--- src/rtl/store_buffer.sv ---
// store_buffer: in-order store buffer sitting between dispatch/LSU execute and
// data memory. Stores take a slot at dispatch, get operands at execute, are
// committed by the ROB in order, then drained to memory through req/ack.
// Uncommitted stores are squashed on mispredict using the ROB flush mask.
//
// Build option: define STORE_FWD_EN to enable store-to-load forwarding.
// Without it, any word-address hit on an executed store only stalls the load.
module store_buffer #(
    parameter int DEPTH     = 4,
    parameter int ROB_IDX_W = 3
) (
    input  logic                       clk,
    input  logic                       rst,
    input  logic                       alloc_valid,
    input  logic [ROB_IDX_W-1:0]       alloc_rob_idx,
    output logic                       alloc_ready,
    output logic [$clog2(DEPTH)-1:0]   alloc_sb_idx,
    input  logic                       ex_valid,
    input  logic [$clog2(DEPTH)-1:0]   ex_sb_idx,
    input  logic [31:0]                ex_addr,
    input  logic [31:0]                ex_data,
    input  logic [3:0]                 ex_strb,
    input  logic                       st_commit,
    input  logic                       mispredict,
    input  logic [(2**ROB_IDX_W)-1:0]  flush_mask,
    output logic                       mem_req,
    output logic [31:0]                mem_addr,
    output logic [31:0]                mem_wdata,
    output logic [3:0]                 mem_strb,
    input  logic                       mem_ack,
    input  logic                       ld_valid,
    input  logic [31:0]                ld_addr,
    input  logic [3:0]                 ld_strb,
    output logic                       fwd_hit,
    output logic [31:0]                fwd_data,
    output logic                       fwd_stall,
    output logic                       empty
);

    localparam int IDX_W = $clog2(DEPTH);
    localparam int PTR_W = IDX_W + 1;

    // Per-slot storage
    logic                 r_valid [DEPTH];
    logic                 r_exec  [DEPTH];
    logic                 r_comm  [DEPTH];
    logic [ROB_IDX_W-1:0] r_rob   [DEPTH];
    logic [31:0]          r_addr  [DEPTH];
    logic [31:0]          r_data  [DEPTH];
    logic [3:0]           r_strb  [DEPTH];

    // Pointers carry a wrap bit above the slot index
    logic [PTR_W-1:0] r_head;
    logic [PTR_W-1:0] r_cptr;
    logic [PTR_W-1:0] r_tail;

    logic [IDX_W-1:0] w_head_idx;
    logic [IDX_W-1:0] w_cptr_idx;
    logic [IDX_W-1:0] w_tail_idx;
    logic             w_full;
    logic             w_alloc_fire;
    logic             w_commit_fire;
    logic             w_drain;
    logic [PTR_W-1:0] w_cptr_eff;
    logic [PTR_W-1:0] w_unc_cnt;
    logic [IDX_W-1:0] w_off [DEPTH];
    logic [DEPTH-1:0] w_in_scan;
    logic [DEPTH-1:0] w_match;
    logic [DEPTH-1:0] w_kill;
    logic             w_flush_hit;
    logic [IDX_W-1:0] w_flush_off;
    logic             w_flush_take;
    logic [PTR_W-1:0] w_tail_next;
    logic             w_unused_bits;

    assign w_head_idx = r_head[IDX_W-1:0];
    assign w_cptr_idx = r_cptr[IDX_W-1:0];
    assign w_tail_idx = r_tail[IDX_W-1:0];

    assign w_full      = (w_head_idx == w_tail_idx) && (r_head[IDX_W] != r_tail[IDX_W]);
    assign empty       = (r_head == r_tail);
    assign alloc_ready = !w_full;
    assign alloc_sb_idx = w_tail_idx;

    // A mispredict suppresses allocation in the same cycle
    assign w_alloc_fire  = alloc_valid && alloc_ready && !mispredict;
    assign w_commit_fire = st_commit && (r_cptr != r_tail);

    // Drain straight from the head slot; fields stay put until acked
    assign mem_req   = r_valid[w_head_idx] && r_comm[w_head_idx] && r_exec[w_head_idx];
    assign mem_addr  = r_addr[w_head_idx];
    assign mem_wdata = r_data[w_head_idx];
    assign mem_strb  = r_strb[w_head_idx];
    assign w_drain   = mem_req && mem_ack;

    // Commit lands before the flush scan, so the scan starts past it
    assign w_cptr_eff = r_cptr + PTR_W'(w_commit_fire);
    assign w_unc_cnt  = r_tail - w_cptr_eff;

    genvar gi;
    generate
        for (gi = 0; gi < DEPTH; gi++) begin : g_scan
            // Distance of this slot from the first flushable slot
            assign w_off[gi]     = IDX_W'(gi) - w_cptr_eff[IDX_W-1:0];
            assign w_in_scan[gi] = ({1'b0, w_off[gi]} < w_unc_cnt);
            assign w_match[gi]   = w_in_scan[gi] && r_valid[gi] && !r_comm[gi]
                                   && flush_mask[r_rob[gi]];
            assign w_kill[gi]    = w_flush_take && w_in_scan[gi] && (w_off[gi] >= w_flush_off);
        end
    endgenerate

    // Oldest squashed store in the uncommitted region sets the new tail
    always_comb begin
        w_flush_hit = 1'b0;
        w_flush_off = '0;
        for (int s = 0; s < DEPTH; s++) begin
            if (w_match[s] && (!w_flush_hit || (w_off[s] < w_flush_off))) begin
                w_flush_hit = 1'b1;
                w_flush_off = w_off[s];
            end
        end
    end

    assign w_flush_take = mispredict && w_flush_hit;
    assign w_tail_next  = w_flush_take ? (w_cptr_eff + PTR_W'(w_flush_off))
                                       : (r_tail + PTR_W'(w_alloc_fire));

    // Pointer registers
    always_ff @(posedge clk or posedge rst) begin
        if (rst) begin
            r_head <= '0;
            r_cptr <= '0;
            r_tail <= '0;
        end else begin
            r_head <= r_head + PTR_W'(w_drain);
            r_cptr <= w_cptr_eff;
            r_tail <= w_tail_next;
        end
    end

    generate
        for (gi = 0; gi < DEPTH; gi++) begin : g_slot
            // Slot state: drain and squash clear it; alloc, execute and commit fill it
            always_ff @(posedge clk or posedge rst) begin
                if (rst) begin
                    r_valid[gi] <= 1'b0;
                    r_exec[gi]  <= 1'b0;
                    r_comm[gi]  <= 1'b0;
                    r_rob[gi]   <= '0;
                    r_addr[gi]  <= '0;
                    r_data[gi]  <= '0;
                    r_strb[gi]  <= '0;
                end else if ((w_drain && (w_head_idx == IDX_W'(gi))) || w_kill[gi]) begin
                    r_valid[gi] <= 1'b0;
                    r_exec[gi]  <= 1'b0;
                    r_comm[gi]  <= 1'b0;
                    r_rob[gi]   <= '0;
                    r_addr[gi]  <= '0;
                    r_data[gi]  <= '0;
                    r_strb[gi]  <= '0;
                end else begin
                    if (w_alloc_fire && (w_tail_idx == IDX_W'(gi))) begin
                        r_valid[gi] <= 1'b1;
                        r_exec[gi]  <= 1'b0;
                        r_comm[gi]  <= 1'b0;
                        r_rob[gi]   <= alloc_rob_idx;
                    end
                    if (ex_valid && (ex_sb_idx == IDX_W'(gi)) && r_valid[gi]) begin
                        r_exec[gi] <= 1'b1;
                        r_addr[gi] <= ex_addr;
                        r_data[gi] <= ex_data;
                        r_strb[gi] <= ex_strb;
                    end
                    if (w_commit_fire && (w_cptr_idx == IDX_W'(gi))) begin
                        r_comm[gi] <= 1'b1;
                    end
                end
            end
        end
    endgenerate

    // Word-address hit against executed stores
    logic [DEPTH-1:0] w_word_match;
    generate
        for (gi = 0; gi < DEPTH; gi++) begin : g_word
            assign w_word_match[gi] = r_valid[gi] && r_exec[gi]
                                      && (r_addr[gi][31:2] == ld_addr[31:2]);
        end
    endgenerate

`ifdef STORE_FWD_EN
    logic [DEPTH-1:0] w_fwd_cand;
    logic [IDX_W-1:0] w_age [DEPTH];
    logic             w_fwd_found;
    logic [IDX_W-1:0] w_fwd_age;
    logic [IDX_W-1:0] w_fwd_sel;
    logic             w_fwd_cover;

    generate
        for (gi = 0; gi < DEPTH; gi++) begin : g_fwd
            // Age measured from head: larger means younger
            assign w_age[gi]      = IDX_W'(gi) - w_head_idx;
            assign w_fwd_cand[gi] = w_word_match[gi] && ((r_strb[gi] & ld_strb) != 4'h0);
        end
    endgenerate

    // Pick the youngest overlapping store
    always_comb begin
        w_fwd_found = 1'b0;
        w_fwd_age   = '0;
        w_fwd_sel   = '0;
        for (int s = 0; s < DEPTH; s++) begin
            if (w_fwd_cand[s] && (!w_fwd_found || (w_age[s] > w_fwd_age))) begin
                w_fwd_found = 1'b1;
                w_fwd_age   = w_age[s];
                w_fwd_sel   = IDX_W'(s);
            end
        end
    end

    assign w_fwd_cover = ((r_strb[w_fwd_sel] & ld_strb) == ld_strb);
    assign fwd_hit     = ld_valid && w_fwd_found && w_fwd_cover;
    assign fwd_stall   = ld_valid && w_fwd_found && !w_fwd_cover;
    assign fwd_data    = fwd_hit ? r_data[w_fwd_sel] : 32'h0;
`else
    assign fwd_hit   = 1'b0;
    assign fwd_data  = 32'h0;
    assign fwd_stall = ld_valid && (|w_word_match);
`endif

    // Byte offset of the load address never participates in matching
    assign w_unused_bits = ^{ld_addr[1:0], ld_strb};

endmodule

--- config.mk ---
export PLATFORM = asap7
export DESIGN_NAME = store_buffer
export DESIGN_NICKNAME = d
export VERILOG_FILES = /design/src/rtl/store_buffer.sv
export SDC_FILE = /design/constraint.sdc
export NUM_CORES = 1
export LEC_CHECK = 0
export BUFFER_PORTS_ARGS = -buffer_cell BUFx2_ASAP7_75t_R
export CAP_MARGIN = 15
export CORE_MARGIN = 1
export CORE_UTILIZATION = 30
export CORNER = WC
export CTS_CLUSTER_SIZE = 12
export DETAILED_ROUTE_END_ITERATION = 16
export PLACE_DENSITY = 0.53
export SLEW_MARGIN = 20
export SYNTH_ARGS = -nofsm -noshare
export SYNTH_HDL_FRONTEND = slang
export SYNTH_SLANG_ARGS = --single-unit
--- constraint.sdc ---
# times in ps, capacitances in fF
create_clock -name clk -period 4860 [get_ports clk]
set_input_delay 729 -clock clk [delete_from_list [all_inputs] [get_ports clk]]
set_output_delay 729 -clock clk [all_outputs]
set_load 3 [all_outputs]
==> results of run 1 <==
[report_power, final]
group | internal (mW) | switching, mW
Clock | 0.0310 | 0.0227
Sequential | 0.0954 | 0.0319
Combinational | 0.126 | 0.119
Total | 0.253 | 0.173
[sequential cells by signal, indices dropped and copies added, names as in the netlist]
register  cells
r_exec        4
r_data      128
r_valid       4
r_comm        4
r_cptr        3
r_head        3
r_strb       16
r_tail        3
r_addr      128
r_rob        12
[final cells by class]
class,instances,share of cell area [%]
Clock buffer,30,2.76
Clock inverter,2,0.0764
Inverter,135,1.87
Multi-Input combinational cell,1421,44.9
Sequential cell,305,35.6
Tap cell,288,2.59
Tie cell,338,4.56
Timing Repair Buffer,254,7.60
[metrics by stage]
stage                     worst slack [ps]  hold slack [ps]  total power, mW  std cells
after global placement                2883              121            0.367       2709
final                                 2925              124            0.429       2773
after floorplan                       2643             91.9            0.347       2553
after detailed placement              2863              121            0.370       2715
after global routing                  2928              125            0.445       2773
after CTS                             2938              121            0.425       2747
[per-layer routing]
metal  GRT usage (%)  vias up  part of all wire, %
M1                 -     7600                    -
M2              20.9    12700                   38
M3              17.8     1502                   48
M4              2.44      202                   10
M5              2.40        2                  4.1
M6                 0        0                    0
M7                 0        -                    0
[layout by cell type (no fill, tap or decap), drive strengths merged, types with 4 or more instances in the layout]
master     Yosys  final
AND2          15     15
AND3         158    158
AND4           5      5
AO21         167    167
AO22          13     13
AO221         25     25
AO32           4      4
AOI21          9      9
BUF          354    284
DFFASRHQN    305    305
INV          135    137
NAND2        316    316
NOR2          94     94
OA21          85     85
OA211        234    234
OAI21         65     65
OAI22         19     19
OR2           69     69
OR3           13     13
OR4           28     28
OR5           12     12
TIEHI          1    305
TIELO          1     33
XNOR2         67     67
XOR2           4      4
[worst reg2reg max path, delay by kind of cell (launching register included)]
kind                       cells  stage delay (ps)
xor gates and xnor gates       1               81
AOI/OAI and AO/OA              8              489
buffers and inverters          5              265
DFF                            1              151
and+or+nand+nor                5              257
adders and majority gates      2              184
[worst paths after layout]
kind | startpoint | endpoint | slack [ps] | cells past startpoint
max | ld_addr[5] | fwd_stall | 2925 | 9
min | r_valid[2] | r_valid[2] | 124 | 1
max reg2reg | r_cptr[1] | r_addr[79] | 3394 | 21
min reg2reg | r_valid[2] | r_valid[2] | 124 | 1
max in group asynchronous | rst | r_data[121] | 3782 | 6
min in group asynchronous | rst | r_rob[6] | 614 | 2
[cells by family (layout without fill, tap and decap cells)]
| logic type | Yosys count | in the layout | share of synthesized area (%) |
|---|---|---|---|
| compound gates | 633 | 633 | 23.8 |
| xor+xnor | 71 | 71 | 3.88 |
| fa+ha+maj | 3 | 3 | 0.208 |
| buf+inv | 489 | 421 | 11.1 |
| flops | 305 | 305 | 39.3 |
| other cells | 2 | 338 | 0.0298 |
| simple gates | 714 | 714 | 21.7 |
==> flow_summary.toml, run 1 <==
[layout]
area_delta_synth_final_pct = 10.4
diodes = 0
register_area_um2 = 116
multiInputGateArea_um2 = 146
utilization_pct = 33.4
fillCellCount = 4599
finalNetCount = 2612
drive_gt1_share_pct = 31.1
final_area_um2 = 324

[drt]
drt_iter0_drc = 533
first_pass_iters = 4
drc_errors = 0
wl_m4_um = 880
vias_per_cell = 7.94
wl_per_cell_um = 3.07
wl_m2_um = 3210
dr_wl_m3_um = 4080
drt-total-wl_um = 8520
ant_nets = 0
num_vias = 22000

[critical_path]
crit_buf_inv = 2
worst_setup_path_start_kind = "primary input"
cp_slowest_cell = "OR5x1"
crit_type = "primary input to output port"
cp.required_ps = 4131
crit_fanout = 6
cpLargestDelayFamily = "simple AND/OR/NAND/NOR gates"
cp-end-kind = "output port"
worst_ep_arrival_time_ps = 1206
worstPathCellList = "BUFx2, XNOR2x2, OR4x1, OR4x1, OR5x1, OR5x1, AND4x1, NOR2x1, BUFx2"
max_stage_delay_ps = 76

[synthesis]
yosysMostFrequentCell = "BUFx2"
seq_area_frac_synth_pct = 39.3
netlist_instances = 2217
synth_flop_cell = "DFFASRHQNx1"
synth.distinct_cells = 43
yosys-top-cells-area = "DFFASRHQNx1 39%, NAND2x1 9.4%, OA211x2 9.3%"
synthTopCellsByCount = "325 x BUFx2, 316 x NAND2x1, 305 x DFFASRHQNx1"
yosysWarnings = 1
synthArstFlopShare_pct = 100
synth.avg_cell_area_um2 = 0.133
yosysTopAreaCellShare_pct = 39.3
ys_seq_elements = 305
synth_top_area_cell = "DFFASRHQNx1"
syn-cell-area_um2 = 294

[global_route]
overflow = 0
grt_max_degree = 89
grt_pass1_wl_um = 12300
grtUsageTotal_pct = 8.90
grt_pass1_vias = 19300

[floorplanning]
io_pins = 232
design.die.area_um2 = 1110
core_region_area_um2 = 971
die_y_um = 33.3
rows = 115
start_util_pct = 30.3
die_w_um = 33.3

[power]
power.density_nw_per_um2 = 1320
vdd_ir_drop_max_mv = 0.452
leakage_nw = 3200

[worst_hold_path]
min_path_type = "flip-flop to flip-flop"

[clock_network]
root_buffer = "BUFx8"
postCtsSetupRepairBufs = 0
cts_buffer_depth = 3
htreeDepth = 1
cts_tree = "done"
cts.sink_count = 305
cts.repair.resized = 0
cts_buffers = 29
clk_latency_ps = 146
cts.clk_slew.worst_paths_ps = 19
hold_buffers = 0

[sta]
fin_tns_setup_ps = 0
hold_viol = 0
relSlewSlack_pct = 19.8
period_minus_slack_ps = 1935
drv_slew = 0
tightest_slew_ps = 257
post-route-period-util_pct = 39.8
fin_skew_ps = 16.2
max_freq_ghz = 0.517
setup_viol = 0
grt_setup_unrepaired = "false"

[placed_design]
hpwlAfterDp_um = 5660
io_buffers = 192
gp_congestion = 0.589
placed_cell_area_um2 = 309

[run_status]
outcome = "complete, no violations"

[job]
drv_cap = 0
No activity file was read; power rests on OpenSTA's default activity.
==> inputs of run 2 (changes only) <==
--- a/config.mk
+++ b/config.mk
@@ -12,7 +12,7 @@
 export CORNER = WC
 export CTS_CLUSTER_SIZE = 12
 export DETAILED_ROUTE_END_ITERATION = 16
-export PLACE_DENSITY = 0.53
+export PLACE_DENSITY = 0.55
 export SLEW_MARGIN = 20
 export SYNTH_ARGS = -nofsm -noshare
 export SYNTH_HDL_FRONTEND = slang
==> constraint.sdc (replaced) <==
# times in ps, capacitances in fF
create_clock -name clk -period 1720 [get_ports clk]
set_input_delay 258 -clock clk [delete_from_list [all_inputs] [get_ports clk]]
set_output_delay 258 -clock clk [all_outputs]
set_load 3 [all_outputs]
==> flow_summary.toml, run 2 (synthesized netlist as in run 1, its figures left out) <==
[placed_design]
placed_cell_area_um2 = 309
gp_congestion = 0.608
io_buffers = 192
hpwlAfterDp_um = 5620

[floorplanning]
design.die.area_um2 = 1110
die_w_um = 33.3
core_region_area_um2 = 971
start_util_pct = 30.3
io_pins = 232
rows = 115
die_y_um = 33.3

[run_status]
outcome = "complete, no violations"

[power]
seq_power_share_pct = 30.2
vdd_ir_drop_max_mv = 1.43
p_comb_share_pct = 57.1
leakage_nw = 3050
p_total_mw = 1.19
switchingPower_mw = 0.488
swShare_pct = 40.8
power.density_nw_per_um2 = 3740
clockPowerShare_pct = 12.7
internal-power_mw = 0.704

[drt]
wl_m2_um = 3130
first_pass_iters = 5
wl_m4_um = 953
num_vias = 22000
drc_errors = 0
ant_nets = 0
dr_wl_m3_um = 4060
drt-total-wl_um = 8450
vias_per_cell = 8.02
drt_iter0_drc = 602
wl_per_cell_um = 3.07

[clock_network]
postCtsSetupRepairBufs = 0
htreeDepth = 1
cts_buffers = 29
root_buffer = "BUFx8"
cts.sink_count = 305
cts.repair.resized = 0
clk_latency_ps = 145
hold_buffers = 0
cts_buffer_depth = 3
cts_tree = "done"
cts.clk_slew.worst_paths_ps = 19

[sta]
fin_skew_ps = 18.4
hold_viol = 0
period_minus_slack_ps = 1376
relSlewSlack_pct = 19.1
grt_setup_unrepaired = "false"
post-route-period-util_pct = 80.0
max_freq_ghz = 0.727
setup_viol = 0
tightest_slew_ps = 259
fin_tns_setup_ps = 0
drv_slew = 0

[layout]
multiInputGateArea_um2 = 146
final_cell_mix = "316 x NAND2x1, 305 x DFFASRHQNx1, 305 x TIEHIx1"
area_delta_synth_final_pct = 8.66
layout_commonest_cell = "NAND2x1"
fillCellCount = 4507
register_area_um2 = 116
finalNetCount = 2590
final_area_um2 = 319
diodes = 0
top_regs = "r_addr x128, r_data x128, r_strb x16"
drive_gt1_share_pct = 30.5

[critical_path]
crit_fanout = 34
crit_type = "flip-flop to flip-flop"
cp-end-kind = "flip-flop"
cp.required_ps = 1822
worst_ep_arrival_time_ps = 1478
worst_setup_path_start_kind = "flip-flop"

[global_route]
grtUsageTotal_pct = 8.85
grt_max_degree = 84
grt_pass1_vias = 19500
grt_pass1_wl_um = 12200
overflow = 0

[worst_hold_path]
min_path_type = "primary input to async pin"

[job]
drv_cap = 0
-- run 2: changes by cell type in the layout (fill, tap and decap cells not counted), moves of 2 or more --
cell	delta
BUFx10	-12
BUFx3	-3
BUFx2	-2
BUFx12f	-3
BUFx5	+2
BUFx16f	-7
-- run 2: path summary, 6_finish.rpt --
path / startpoint / end / slack (ps) / cells after the start
hold reg to reg: r_valid[2] / r_valid[2] / 123 / 1
hold / removal: rst / r_addr[20] / 121 / 2
setup / recovery: r_cptr[1] / r_addr[81] / 344 / 19
min in group clk: r_valid[2] / r_valid[2] / 123 / 1
setup reg to reg: r_cptr[1] / r_addr[81] / 344 / 19
max in group asynchronous: rst / r_data[119] / 1143 / 8
-- run 2: power by group through the flow --
stage | clock (mW) | combinational, mW | sequential (mW)
floorplan | 0 | 0.636 | 0.339
global placement | 0 | 0.670 | 0.361
detailed placement | 0 | 0.678 | 0.363
CTS | 0.154 | 0.681 | 0.361
global route | 0.159 | 0.715 | 0.366
finish | 0.151 | 0.682 | 0.361
-- run 2: metal layers --
metal  global-route usage (%)  share of wire, %  vias up
M7                          0                 0        -
M2                       20.8                37    12700
M3                       17.8                48     1603
M4                       2.73                11      200
M6                          0                 0        0
M1                          -                 -     7555
M5                       1.98               3.6        2
-- run 2: per-stage QoR --
step | utilization (%) | hold slack [ps] | worst slack (ps) | cells
6_report | 32.9 | 121 | 344 | 2750
5_1_grt | 32.9 | 112 | 299 | 2750
4_1_cts | 32.7 | 125 | 361 | 2745
3_5_place_dp | 31.8 | 124 | 288 | 2714
3_3_place_gp | 31.7 | 124 | 299 | 2710
2_1_floorplan | - | 91.9 | 512 | 2553
-- run 2: worst max-delay path, stage by stage (launching register included) --
cell         delay [ps]
DFFASRHQNx1         146
XNOR2x1              74
AO32x1               61
AO21x2               49
INVx4                28
NAND2x1              42
FAx1                158
INVx1                48
OA21x2               48
OAI21x1              18
AND3x1               67
AO21x1               56
AND4x1               70
AO211x2              54
AND3x1               48
NOR2x1               28
FAx1                 37
OA33x2              135
BUFx2               104
OA211x2              52
-- run 2: cell type report --
class / instances / share of cell area [%]
Clock buffer: 30 / 2.83
Clock inverter: 1 / 0.0274
Inverter: 135 / 1.91
Multi-Input combinational cell: 1421 / 45.6
Sequential cell: 305 / 36.2
Tap cell: 288 / 2.63
Tie cell: 338 / 4.63
Timing Repair Buffer: 232 / 6.15
==> inputs of run 3 (changes only) <==
==> constraint.sdc (replaced) <==
# times in ps, capacitances in fF
create_clock -name clk -period 1150 [get_ports clk]
set_input_delay 172.5 -clock clk [delete_from_list [all_inputs] [get_ports clk]]
set_output_delay 172.5 -clock clk [all_outputs]
set_load 3 [all_outputs]
==> flow_summary.toml, run 3 (synthesized netlist as in run 1, its figures left out) <==
[sta]
fin_skew_ps = 18.7
period_minus_slack_ps = 1129
setup_viol = 0
drv_slew = 0
post-route-period-util_pct = 98.1
hold_viol = 0
tightest_slew_ps = 255
fin_ws_ps = 21.4
max_freq_ghz = 0.886
relSlewSlack_pct = 20.2

[critical_path]
cp-end-kind = "flip-flop"
crit_type = "flip-flop to flip-flop"
worstPathCellList = "BUFx3, AND2x2, AO32x1, AO21x2, INVx4, NAND2x2, FAx1, BUFx3, AO221x1, AO21x1, OA211x2, AO21x2, BUFx3, OR4x1, OA211x2, NOR2x2, FAx1, OA33x2, BUFx6f, BUFx12f, OA211x2"
r2r_cells = 21
crit_buf_inv = 6
r2r_start = "r_cptr[0]"
crit_end = "r_addr[77]"
max_stage_delay_ps = 127
crit_fanout = 13
cp_slowest_cell = "DFFASRHQNx1"
reg2reg_setup_slack_ps = 21
worst_setup_path_start_kind = "flip-flop"
startpoint = "r_cptr[0]"
cp.depth = 21
worst_ep_arrival_time_ps = 1256
cp.required_ps = 1277
r2r_end = "r_addr[77]"
cpLargestDelayFamily = "compound AO/OA/AOI/OAI gates"

[run_status]
outcome = "complete, no violations"

[drt]
ant_nets = 0
drt_iter0_drc = 608
wl_per_cell_um = 3.09
vias_per_cell = 8.03
drt-total-wl_um = 8610
first_pass_iters = 4
drc_errors = 0
num_vias = 22400

[clock_network]
cts_buffer_depth = 3
hold_buffers = 0
htreeDepth = 1
clk_latency_ps = 148
cts.clk_slew.worst_paths_ps = 19
cts.sink_count = 305
cts_tree = "done"
root_buffer = "BUFx8"
cts_buffers = 29

[layout]
area_delta_synth_final_pct = 9.64
diodes = 0
top_regs = "r_addr x128, r_data x128, r_strb x16"
drive_gt1_share_pct = 31.7
final_area_um2 = 322
final_cell_mix = "315 x NAND2x1, 305 x DFFASRHQNx1, 305 x TIEHIx1"
layout_commonest_cell = "NAND2x1"
finalNetCount = 2621
instances_no_fill = 2782

[placed_design]
placed_cell_area_um2 = 310
hpwlAfterDp_um = 5670
placed_cells = 2734
io_buffers = 192
gp_congestion = 0.612
post-place-ws_ps = -32.1

[power]
vdd_ir_drop_max_mv = 2.35
leakage_nw = 3090
power.density_nw_per_um2 = 5680
p_total_mw = 1.83

[floorplanning]
die_y_um = 33.3
die_w_um = 33.3
start_util_pct = 30.3
core_region_area_um2 = 971
io_pins = 232
design.die.area_um2 = 1110
rows = 115

[global_route]
overflow = 0
gr-usage-m3_pct = 18.1
grt_max_degree = 98
grt_pass1_vias = 19300
grt.m4_usage_pct = 2.62
grt_pass1_wl_um = 12400
grt-busiest-layer = "M2"
grtUsagem2_pct = 21.4
grtUsageTotal_pct = 9.01

[worst_hold_path]
min_path_type = "primary input to async pin"

[job]
drv_cap = 0
## run 3: cell count changes in the layout (fill, tap and decap cells not counted), sizes merged
cell / change
BUF: +31
INV: +1
## run 3: routing by layer
metal | routed length (um) | part of all wire (%)
M2 | 3200 | 37
M3 | 4160 | 48
M4 | 964 | 11
M5 | 284 | 3.3
M6 | 0 | 0
M7 | 0 | 0
## run 3: area by class of cell
type	instances	area, um^2
Fill cell	4541	649
Inverter	135	6.11
Timing Repair Buffer	263	21.9
Multi-Input combinational cell	1421	146
Tie cell	338	14.8
Sequential cell	305	116
Clock inverter	2	0.219
Clock buffer	30	9.07
Tap cell	288	8.40
## run 3: power breakdown
group | switching (mW) | internal, mW
Combinational | 0.517 | 0.545
Sequential | 0.133 | 0.403
Clock | 0.0961 | 0.133
Total | 0.746 | 1.08
## run 3: repair_timing
item | 4_1_cts | 5_1_grt
pin swaps | 1 | 14
setup buffers | 1 | 10
setup endpoints to repair | 72 | 68
hold endpoints to repair | 0 | 0
gates cloned | 0 | 1
gates resized for setup | 0 | 16
## run 3: worst min-delay path by stage
stage / to / cells past startpoint
after floorplan: r_valid[2] / 1
after detailed placement: r_data[39] / 3
after global placement: r_strb[7] / 3
after CTS: r_addr[81] / 2
final: r_addr[113] / 2
after global routing: r_addr[78] / 2
## run 3: per-stage QoR
| stage | setup TNS, ps | hold WS, ps | utilization (%) |
|---|---|---|---|
| after floorplan | 0 | 91.9 | - |
| after global placement | -895 | 124 | 31.9 |
| after detailed placement | -1881 | 124 | 31.9 |
| after CTS | 0 | 52.3 | 32.9 |
| after global routing | -1.25 | 48.8 | 33.2 |
| final | 0 | 56.0 | 33.2 |
## run 3: worst register-to-register path: stages (launching register included)
cell and delay [ps]:
DFFASRHQNx1 127, BUFx3 51, AND2x2 30, AO32x1 50, AO21x2 49, INVx4 16
NAND2x2 18, FAx1 96, BUFx3 42, AO221x1 51, AO21x1 33, OA211x2 60
AO21x2 52, BUFx3 33, OR4x1 55, OA211x2 66, NOR2x2 22, FAx1 25
OA33x2 98, BUFx6f 44, BUFx12f 28, OA211x2 65
